File: src/rtl/booth_cu.sv
// ---------------------------------------------------------------------------
// booth_cu : control unit sequencing a radix-2 Booth multiplier datapath.
//
// Ports
//   clk    in   rising-edge clock
//   rst    in   synchronous active-high reset
//   start  in   launch a multiply (only honoured in IDLE)
//   Q1     in   datapath Q[0]
//   Q0     in   datapath appended bit Q[-1]
//   count  in   datapath iteration counter has reached zero
//   CV     out  registered control vector {rst_c, add, sub, load, shift, dc}
//   busy   out  high whenever the FSM is not in IDLE
//   done   out  one-cycle completion pulse
//   err    out  sticky sequencing fault (count disagreed with iterations)
// ---------------------------------------------------------------------------
module booth_cu #(
    parameter int N_BITS = 4
) (
    input  logic       clk,
    input  logic       rst,
    input  logic       start,
    input  logic       Q1,
    input  logic       Q0,
    input  logic       count,
    output logic [5:0] CV,
    output logic       busy,
    output logic       done,
    output logic       err
);

    localparam int IW = $clog2(N_BITS) + 1;

    localparam logic [5:0] CV_CLR   = 6'b100000;
    localparam logic [5:0] CV_ADD   = 6'b010000;
    localparam logic [5:0] CV_SUB   = 6'b001000;
    localparam logic [5:0] CV_LOAD  = 6'b000100;
    localparam logic [5:0] CV_SHIFT = 6'b000011;

    typedef enum logic [3:0] {
        IDLE, CLR, LOAD, EVAL, ADD, SUB, SHIFT, CHECK, DONE
    } state_t;

    state_t          state_q, state_d;
    logic [IW-1:0]   iter_q,  iter_d;
    logic            err_q,   err_d;
    logic [5:0]      cv_q,    cv_d;
    logic            busy_q,  busy_d;
    logic            done_q,  done_d;
    logic            iter_full;

    assign iter_full = (iter_q == IW'(N_BITS));

    // Next-state logic. Outputs are decoded from the next state and then
    // registered, so CV/busy/done line up with the state they describe.
    always_comb begin
        state_d = state_q;
        iter_d  = iter_q;
        err_d   = err_q;
        unique case (state_q)
            IDLE: begin
                if (start) begin
                    state_d = CLR;
                    iter_d  = '0;
                    err_d   = 1'b0;  // err reads 0 from the CLR cycle on
                end
            end
            CLR:  state_d = LOAD;
            LOAD: state_d = EVAL;
            EVAL: begin
                unique case ({Q1, Q0})
                    2'b10:   state_d = SUB;
                    2'b01:   state_d = ADD;
                    default: state_d = SHIFT;
                endcase
            end
            ADD:  state_d = SHIFT;
            SUB:  state_d = SHIFT;
            SHIFT: begin
                iter_d  = iter_q + IW'(1);
                state_d = CHECK;
            end
            CHECK: begin
                // Finish when either side claims completion; it is a fault
                // unless both the datapath counter and our count agree.
                if (count || iter_full) begin
                    state_d = DONE;
                    err_d   = !(count && iter_full);
                end else begin
                    state_d = EVAL;
                end
            end
            DONE:    state_d = IDLE;
            default: state_d = IDLE;
        endcase

        cv_d = '0;
        unique case (state_d)
            CLR:     cv_d = CV_CLR;
            LOAD:    cv_d = CV_LOAD;
            ADD:     cv_d = CV_ADD;
            SUB:     cv_d = CV_SUB;
            SHIFT:   cv_d = CV_SHIFT;
            default: cv_d = '0;
        endcase
        busy_d = (state_d != IDLE);
        done_d = (state_d == DONE);
    end

    always_ff @(posedge clk) begin
        if (rst) begin
            state_q <= IDLE;
            iter_q  <= '0;
            err_q   <= 1'b0;
            cv_q    <= '0;
            busy_q  <= 1'b0;
            done_q  <= 1'b0;
        end else begin
            state_q <= state_d;
            iter_q  <= iter_d;
            err_q   <= err_d;
            cv_q    <= cv_d;
            busy_q  <= busy_d;
            done_q  <= done_d;
        end
    end

    assign CV   = cv_q;
    assign busy = busy_q;
    assign done = done_q;
    assign err  = err_q;

endmodule
File: config.mk
export PLATFORM = asap7
export DESIGN_NAME = booth_cu
export DESIGN_NICKNAME = d
export VERILOG_FILES = /design/src/rtl/booth_cu.sv
export SDC_FILE = /design/constraint.sdc
export NUM_CORES = 1
export LEC_CHECK = 0
export BUFFER_PORTS_ARGS = -buffer_cell BUFx2_ASAP7_75t_R
export CAP_MARGIN = 20
export CORE_MARGIN = 1
export CORE_UTILIZATION = 31
export CORNER = WC
export CTS_BUF_LIST = BUFx4_ASAP7_75t_R
export DETAILED_ROUTE_END_ITERATION = 12
export PLACE_DENSITY = 0.62
export SLEW_MARGIN = 20
export SYNTH_ARGS = -nofsm -noshare
export SYNTH_HDL_FRONTEND = slang
export SYNTH_SLANG_ARGS = --single-unit
export TNS_END_PERCENT = 100
File: constraint.sdc
# times in ps, capacitances in fF
create_clock -name clk -period 900 [get_ports clk]
set_input_delay 45 -clock clk [delete_from_list [all_inputs] [get_ports clk]]
set_output_delay 45 -clock clk [all_outputs]
set_load 1 [all_outputs]
==> results of run 1 <==
[metal layers]
| layer | up-vias | GRT usage |
|---|---|---|
| M7 | - | 0 |
| M2 | 356 | 0.0741 |
| M3 | 33 | 0.0740 |
| M4 | 9 | 0.0266 |
| M6 | 0 | 0 |
| M1 | 287 | - |
| M5 | 0 | 0.00858 |
[layout by cell type, fill, tap and decap left out, types with 2 or more instances in the layout]
| cell | Yosys | layout |
|---|---|---|
| OR3x1 | 6 | 6 |
| NOR2x1 | 4 | 4 |
| AND4x1 | 2 | 2 |
| NAND2x1 | 3 | 3 |
| BUFx2 | 2 | 14 |
| OR4x1 | 3 | 3 |
| AOI21x1 | 3 | 3 |
| AO21x1 | 2 | 2 |
| INVx1 | 13 | 13 |
| DFFHQNx1 | 14 | 14 |
| INVx2 | 3 | 4 |
| AND2x2 | 6 | 6 |
| BUFx4 | 0 | 3 |
| AND3x1 | 4 | 4 |
[report_power, final]
part           internal (mW)  leakage, nW  total [mW]  switching [mW]
clock network        0.00491         5.66     0.00965         0.00473
registers             0.0161         36.6      0.0173         0.00108
logic                0.00356          100     0.00726         0.00360
[final cells by class]
type	instances	area [µm²]
fill	160	18.4
clock buffer	3	0.306
inverter	16	0.744
tap	40	1.17
sequential	14	4.08
clock inverter	1	0.0583
timing repair buffer	14	1.02
multi-input combinational	45	4.84
[final timing paths]
| path | endpoint | slack [ps] | cells after the start |
|---|---|---|---|
| hold / removal | iter_q[2] | 2 | 2 |
| setup / recovery | iter_q[1] | 537 | 5 |
| hold reg to reg | err | 77 | 1 |
| setup reg to reg | iter_q[1] | 537 | 5 |
[sequential cells by signal, indices dropped and copies added, names as in the netlist]
| name | cells |
|---|---|
| err | 1 |
| busy | 1 |
| iter_q | 3 |
| CV | 5 |
| state_q | 4 |
[stage by stage]
stage | hold WS [ps] | utilization | area, µm² | power [mW]
after global placement | 78.5 | 0.387 | 11.9 | 0.0249
after floorplan | 75.5 | - | 10.2 | 0.0242
after CTS | 3.11 | 0.399 | 12.2 | 0.0344
final | 2.31 | 0.399 | 12.2 | 0.0342
after detailed placement | 78.1 | 0.387 | 11.9 | 0.0250
after global routing | 3.99 | 0.399 | 12.2 | 0.0352
[logic make-up (layout without fill, tap and decap cells)]
family,count (synthesis),in the layout,synth area share
simple gates,34,34,0.336
buf+inv,21,34,0.122
flops,14,14,0.402
compound gates,10,10,0.123
xor+xnor,1,1,0.0172
==> flow_summary_export.csv, run 1 <==
group,metric,value,unit
clock_network,clkTransAtPathRegs,28,ps
layout,post_route_cells_drive_above_1_share,0.366,
timing,slew_headroom,0.631,
hold_path,hold_path_class,"input port to flip-flop",
clock_network,cts_tree,"done",
global_route,grt_start_max_net_pins,10,
global_route,grt_first_pass_wirelength,284,µm
synthesis,ys_seq_elements,14,
clock_network,cts_resized,0,
floorplan,placeableCoreArea,30.6,µm²
routing,routed-wl-m4,19,µm
synthesis,netlist_instances,80,
timing,skew,3.18,ps
clock_network,cts_root_buf,"BUFx4",
layout,antenna_cells,0,
routing,vias,685,
pwr,ir_drop,1.89,mV
clock_network,cts_max_path_buffers,2,
placement,port_buffers,14,
synthesis,synth_ff_type,"DFFHQNx1",
setup_path,crit_family,"simple AND/OR/NAND/NOR gates",
routing,totalWireLength,165,µm
floorplan,die-area,59.7,µm²
synthesis,synthTopCellsByCount,"DFFHQNx1, INVx1, AND2x2, OR3x1",
status,status,"complete, no violations",
routing,firstDrtPassIters,3,
setup_path,start_kind,"flip-flop",
synthesis,yosysTopAreaCell,"DFFHQNx1",
synthesis,synth_seq_area_share,0.402,
synthesis,synth_area_per_cell,0.127,µm²
setup_path,crit_fanout,7,
timing,fin_ws,537,ps
layout,layout.cells.non_filler,133,
setup_path,path_common_cell,"INVx2",
setup_path,r2r-start,"state_q[0]",
setup_path,path_buf_inv,2,
synthesis,ys_warn_count,1,
placement,dp_hpwl,133,µm
global_route,grt_usage,0.0374,
routing,post_drt_via_cell_ratio,5.15,
clock_network,htreeDepth,1,
synthesis,synth_most_common_cell,"DFFHQNx1",
global_route,overflow,0,
setup_path,end_kind,"flip-flop",
clock_network,cts_num_sinks,14,
setup_path,cpPeakStageDelay,119,ps
placement,place_ws,537,ps
pwr,cellLeakagePower,143,nW
clock_network,cts_setup_buffers,0,
layout,fin_nets,100,
timing,setup_violations,0,
run,drv_cap,0,
synthesis,synth_area_leaders,"DFFHQNx1, INVx1, AND2x2",
timing,rsz0062_at_grt,"false",
clock_network,postCtsHoldBufs,0,
setup_path,path_cells,"INVx2 > OR5x1 > AND2x2 > OR4x1 > INVx2",
clock_network,clk_latency,70,ps
timing,hold_violations,0,
synthesis,synth_area,10.2,µm²
pwr,power.density,2800,nW/µm²
routing,antenna_left,0,
floorplan,core.rowCount,20,
setup_path,critPathArrivalTime,420,ps
floorplan,start_util,0.332,
routing,drcViolationCount,0,
routing,m3_length,83,µm
setup_path,critPathKind,"flip-flop to flip-flop",
timing,min_period,363,ps
routing,drtIter0Drc,25,
routing,m2_length,58,µm
synthesis,netlist.area_leader.share,0.402,
setup_path,critPathRequiredTime,956,ps
synthesis,async_flop_share,0,
placement,dpl.cell_count,129,
timing,tns,0,ps
synthesis,syn_nets,86,
routing,wl_per_cell,1.24,µm
timing,tightest_slew,118,ps
clock_network,cts_made_buffers,3,
timing,fmax,2750,MHz
floorplan,io_pins,15,
setup_path,startpoint,"state_q[0]",
synthesis,yosysUniqueCellTypes,28,
timing,slew_viol_final,0,
layout,area.growth.synth_to_final,20.2,%
placement,gp_congestion,0.477,
setup_path,critPathSlowestCell,"DFFHQNx1",
global_route,first_global_vias,678,
hold_path,worstHoldStart,"rst",
timing,fin_crit_sh,0.404,
routing,top_layer_used,"M5",
floorplan,chipHeight,7.73,µm
floorplan,chipWidth,7.73,µm
(Power assumes the default switching activity.)
==> inputs of run 2 (changes only) <==
==> constraint.sdc (replaced) <==
# times in ps, capacitances in fF
create_clock -name clk -period 375 [get_ports clk]
set_input_delay 18.75 -clock clk [delete_from_list [all_inputs] [get_ports clk]]
set_output_delay 18.75 -clock clk [all_outputs]
set_load 1 [all_outputs]
==> flow_summary_export.csv, run 2 (synthesized netlist as in run 1, its figures left out) <==
group,metric,value,unit
global_route,use_m2,0.0676,
global_route,grt_usage,0.0371,
floorplan,core.rowCount,20,
placement,place_ws,22.6,ps
timing,hold_violations,0,
clock_network,clk_latency,71,ps
floorplan,die-area,59.7,µm²
routing,drtIter0Drc,6,
layout,final_core_util,0.411,
pwr,power.density,6550,nW/µm²
routing,firstDrtPassIters,2,
setup_path,crit_fanout,5,
timing,whs,6.93,ps
timing,min_period,352,ps
clock_network,cts_made_buffers,3,
setup_path,end_kind,"flip-flop",
floorplan,start_util,0.332,
clock_network,clkTransAtPathRegs,28,ps
placement,dp_hpwl,133,µm
timing,fin_ws,22.9,ps
routing,drcViolationCount,0,
pwr,ir_drop,3.06,mV
timing,slew_viol_final,0,
layout,layout_common_cells,"BUFx2, DFFHQNx1, INVx1, AND2x2, OR3x1",
layout,area.growth.synth_to_final,23.8,%
global_route,use_m3,0.0783,
clock_network,cts_resized,0,
placement,dpl.cell_count,131,
clock_network,cts_num_sinks,14,
floorplan,io_pins,15,
timing,setup_violations,0,
layout,fin_nets,105,
floorplan,placeableCoreArea,30.6,µm²
layout,fillers,168,
routing,wl_per_cell,1.18,µm
layout,largest_register_ffs,5,
clock_network,cts_tree,"done",
routing,totalWireLength,163,µm
setup_path,start_kind,"flip-flop",
global_route,grt_first_pass_wirelength,280,µm
routing,post_drt_via_cell_ratio,4.93,
hold_path,hold_path_class,"input port to flip-flop",
global_route,overflow,0,
timing,rsz0062_at_grt,"false",
clock_network,htreeDepth,1,
status,status,"complete, no violations",
setup_path,cpPeakStageDelay,100,ps
setup_path,critPathRequiredTime,442,ps
layout,final_common_cell,"BUFx2",
setup_path,path_cells,"AND2x4 > AOI211x1 > OR4x1 > OA211x2 > AND5x2",
timing,fmax,2840,MHz
layout,post_route_cells_drive_above_1_share,0.398,
timing,tns,0,ps
pwr,cellLeakagePower,148,nW
timing,skew,3.59,ps
routing,antenna_left,0,
timing,tightest_slew,113,ps
timing,slew_headroom,0.646,
routing,vias,681,
setup_path,critPathKind,"flip-flop to flip-flop",
setup_path,critPathSlowestCell,"DFFHQNx1",
global_route,first_global_vias,706,
layout,layout.cells.non_filler,138,
placement,port_buffers,14,
clock_network,cts_max_path_buffers,2,
global_route,grt.m4_usage,0.0252,
layout,antenna_cells,0,
timing,fin_crit_sh,0.939,
setup_path,crit_family,"simple AND/OR/NAND/NOR gates",
clock_network,cts_root_buf,"BUFx4",
global_route,grt-busiest-layer,"M3",
placement,gp_congestion,0.459,
setup_path,path_buf_inv,0,
setup_path,critPathArrivalTime,419,ps
global_route,grt_start_max_net_pins,10,
floorplan,chipWidth,7.73,µm
run,drv_cap,0,
floorplan,chipHeight,7.73,µm
==> run 2: layout make-up <==
type	instances	area, µm²	share of cell area
flip-flops and latches	14	4.08	0.324
well taps	40	1.17	0.0927
repair buffers	19	1.39	0.110
clock inverters	1	0.0583	0.00464
clock buffers	3	0.306	0.0243
inverters	16	0.744	0.0591
multi-input cells	45	4.84	0.385
==> run 2: routing by layer <==
| metal | up-vias | routed length (µm) |
|---|---|---|
| M5 | 0 | 4 |
| M1 | 297 | - |
| M7 | - | 0 |
| M6 | 0 | 0 |
| M2 | 348 | 65 |
| M4 | 9 | 15 |
| M3 | 27 | 78 |
==> run 2: worst reg2reg max path: stages (launching register included) <==
cell	delay [ps]
DFFHQNx1	100
AND2x4	39
AOI211x1	34
OR4x1	62
OA211x2	69
AND5x2	46
==> run 2: path summary, 6_finish.rpt <==
check             slack (ps)  startpoint  cells after the start  endpoint
setup reg to reg          23   iter_q[0]                      5     CV[2]
hold reg to reg           78         err                      1       err
hold / removal             7          Q1                      3     CV[3]
setup / recovery          23   iter_q[0]                      5     CV[2]
==> run 2: stage by stage <==
stage	total power, mW	cell area [µm²]
after floorplan	0.0578	10.2
after global placement	0.0601	12.0
after detailed placement	0.0604	12.0
after CTS	0.0831	12.6
after global routing	0.0853	12.6
final	0.0824	12.6
==> run 2: repair_timing <==
| action | in CTS | in global routing |
|---|---|---|
| hold buffers | 3 | 0 |
| hold endpoints to repair | 4 | 0 |
| setup buffers | 0 | 0 |
==> run 2: power by group <==
part	switching (mW)	internal (mW)
Clock	0.0113	0.0118
Sequential	0.00224	0.0387
Combinational	0.00912	0.00914
==> inputs of run 3 (changes only) <==
--- a/config.mk
+++ b/config.mk
@@ -7,12 +7,14 @@
 export LEC_CHECK = 0
 export BUFFER_PORTS_ARGS = -buffer_cell BUFx2_ASAP7_75t_R
 export CAP_MARGIN = 20
+export CELL_PAD_IN_SITES_DETAIL_PLACEMENT = 1
+export CELL_PAD_IN_SITES_GLOBAL_PLACEMENT = 1
 export CORE_MARGIN = 1
-export CORE_UTILIZATION = 31
+export CORE_UTILIZATION = 44
 export CORNER = WC
 export CTS_BUF_LIST = BUFx4_ASAP7_75t_R
 export DETAILED_ROUTE_END_ITERATION = 12
-export PLACE_DENSITY = 0.62
+export PLACE_DENSITY = 0.93
 export SLEW_MARGIN = 20
 export SYNTH_ARGS = -nofsm -noshare
 export SYNTH_HDL_FRONTEND = slang
==> constraint.sdc (replaced) <==
# times in ps, capacitances in fF
create_clock -name clk -period 375 [get_ports clk]
set_input_delay 18.75 -clock clk [delete_from_list [all_inputs] [get_ports clk]]
set_output_delay 18.75 -clock clk [all_outputs]
set_load 10 [all_outputs]
==> flow_summary_export.csv, run 3 (synthesized netlist as in run 1, its figures left out) <==
group,metric,value,unit
timing,hold_violations,0,
layout,final_core_util,0.556,
setup_path,cpPeakStageDelay,99,ps
setup_path,crit_fanout,5,
timing,rsz0062_at_grt,"false",
layout,layout_common_cells,"BUFx2, DFFHQNx1, INVx1, AND2x2, OR3x1",
global_route,first_global_vias,759,
routing,antenna_left,0,
clock_network,postCtsHoldBufs,1,
layout,area.growth.synth_to_final,19.4,%
layout,fillers,171,
clock_network,cts_setup_buffers,0,
timing,slew_headroom,0.635,
pwr,power.density,7090,nW/µm²
global_route,grt_usage,0.0541,
setup_path,start_kind,"flip-flop",
global_route,grt_start_max_net_pins,10,
floorplan,placeableCoreArea,21.8,µm²
routing,post_drt_via_cell_ratio,5.48,
clock_network,cts_resized,0,
clock_network,cts_made_buffers,3,
routing,drcViolationCount,0,
setup_path,critPathArrivalTime,426,ps
timing,fin_ws,15.1,ps
layout,fin_nets,102,
floorplan,core.rowCount,17,
placement,place_ws,19.2,ps
setup_path,path_cells,"AND2x4 > AOI211x1 > OR4x1 > OA211x2 > AND5x2",
global_route,overflow,0,
routing,firstDrtPassIters,3,
timing,setup_violations,0,
setup_path,path_buf_inv,0,
timing,whs,0.161,ps
pwr,ir_drop,2.90,mV
clock_network,htreeDepth,1,
floorplan,io_pins,15,
routing,totalWireLength,176,µm
timing,fin_crit_sh,0.960,
status,status,"complete, no violations",
clock_network,clk_latency,69,ps
layout,antenna_cells,0,
layout,largest_register_ffs,5,
clock_network,cts_root_buf,"BUFx4",
pwr,cellLeakagePower,144,nW
setup_path,critPathKind,"flip-flop to flip-flop",
floorplan,start_util,0.466,
clock_network,cts_tree,"done",
setup_path,crit_family,"simple AND/OR/NAND/NOR gates",
timing,skew,2.85,ps
layout,final_common_cell,"BUFx2",
timing,min_period,360,ps
placement,port_buffers,14,
clock_network,cts_max_path_buffers,2,
timing,tns,0,ps
placement,gp_congestion,0.466,
routing,vias,702,
run,drv_cap,0,
timing,tightest_slew,117,ps
setup_path,end_kind,"flip-flop",
floorplan,die-area,46.3,µm²
routing,wl_per_cell,1.38,µm
placement,dp_hpwl,147,µm
global_route,grt_first_pass_wirelength,303,µm
setup_path,critPathRequiredTime,441,ps
timing,fmax,2780,MHz
timing,slew_viol_final,0,
setup_path,critPathSlowestCell,"DFFHQNx1",
clock_network,cts_num_sinks,14,
floorplan,chipWidth,6.81,µm
floorplan,chipHeight,6.81,µm
layout,post_route_cells_drive_above_1_share,0.372,
hold_path,hold_path_class,"input port to flip-flop",
routing,drtIter0Drc,20,
clock_network,clkTransAtPathRegs,26,ps
run 3: worst reg2reg max path: stages (launching register included):
cell,delay [ps]
DFFHQNx1,99
AND2x4,42
AOI211x1,37
OR4x1,64
OA211x2,69
AND5x2,46
run 3: path summary, 6_finish.rpt:
path / from / end / slack, ps / depth (start not counted)
setup / recovery: iter_q[1] / CV[2] / 15 / 5
hold / removal: rst / iter_q[0] / 0.2 / 3
setup reg to reg: iter_q[1] / CV[2] / 15 / 5
hold reg to reg: err / err / 78 / 1
run 3: routing by layer:
metal / wire [µm] / vias up / part of all wire / track usage
M1: - / 290 / - / -
M2: 60 / 368 / 0.34 / 0.100
M3: 94 / 34 / 0.53 / 0.120
M4: 16 / 10 / 0.091 / 0.0257
M5: 5 / 0 / 0.028 / 0.0156
M6: 0 / 0 / 0 / 0
M7: 0 / - / 0 / 0
run 3: area by class of cell:
| class | count | area (µm²) | area share |
|---|---|---|---|
| Sequential cell | 14 | 4.08 | 0.337 |
| Tap cell | 34 | 0.991 | 0.0817 |
| Inverter | 16 | 0.744 | 0.0613 |
| Timing Repair Buffer | 16 | 1.17 | 0.0962 |
| Multi-Input combinational cell | 45 | 4.84 | 0.399 |
| Clock buffer | 3 | 0.306 | 0.0252 |
run 3: power breakdown:
group	total, mW	internal (mW)	switching (mW)
Combinational	0.0237	0.00901	0.0146
Clock	0.0214	0.0113	0.0102
Sequential	0.0409	0.0388	0.00210
run 3: through the flow:
stage / cells / power, mW / area (µm²)
detailed placement: 124 / 0.0656 / 11.8
CTS: 128 / 0.0860 / 12.1
floorplan: 80 / 0.0629 / 10.2
global route: 128 / 0.0882 / 12.1
global placement: 124 / 0.0651 / 11.8
finish: 128 / 0.0860 / 12.1
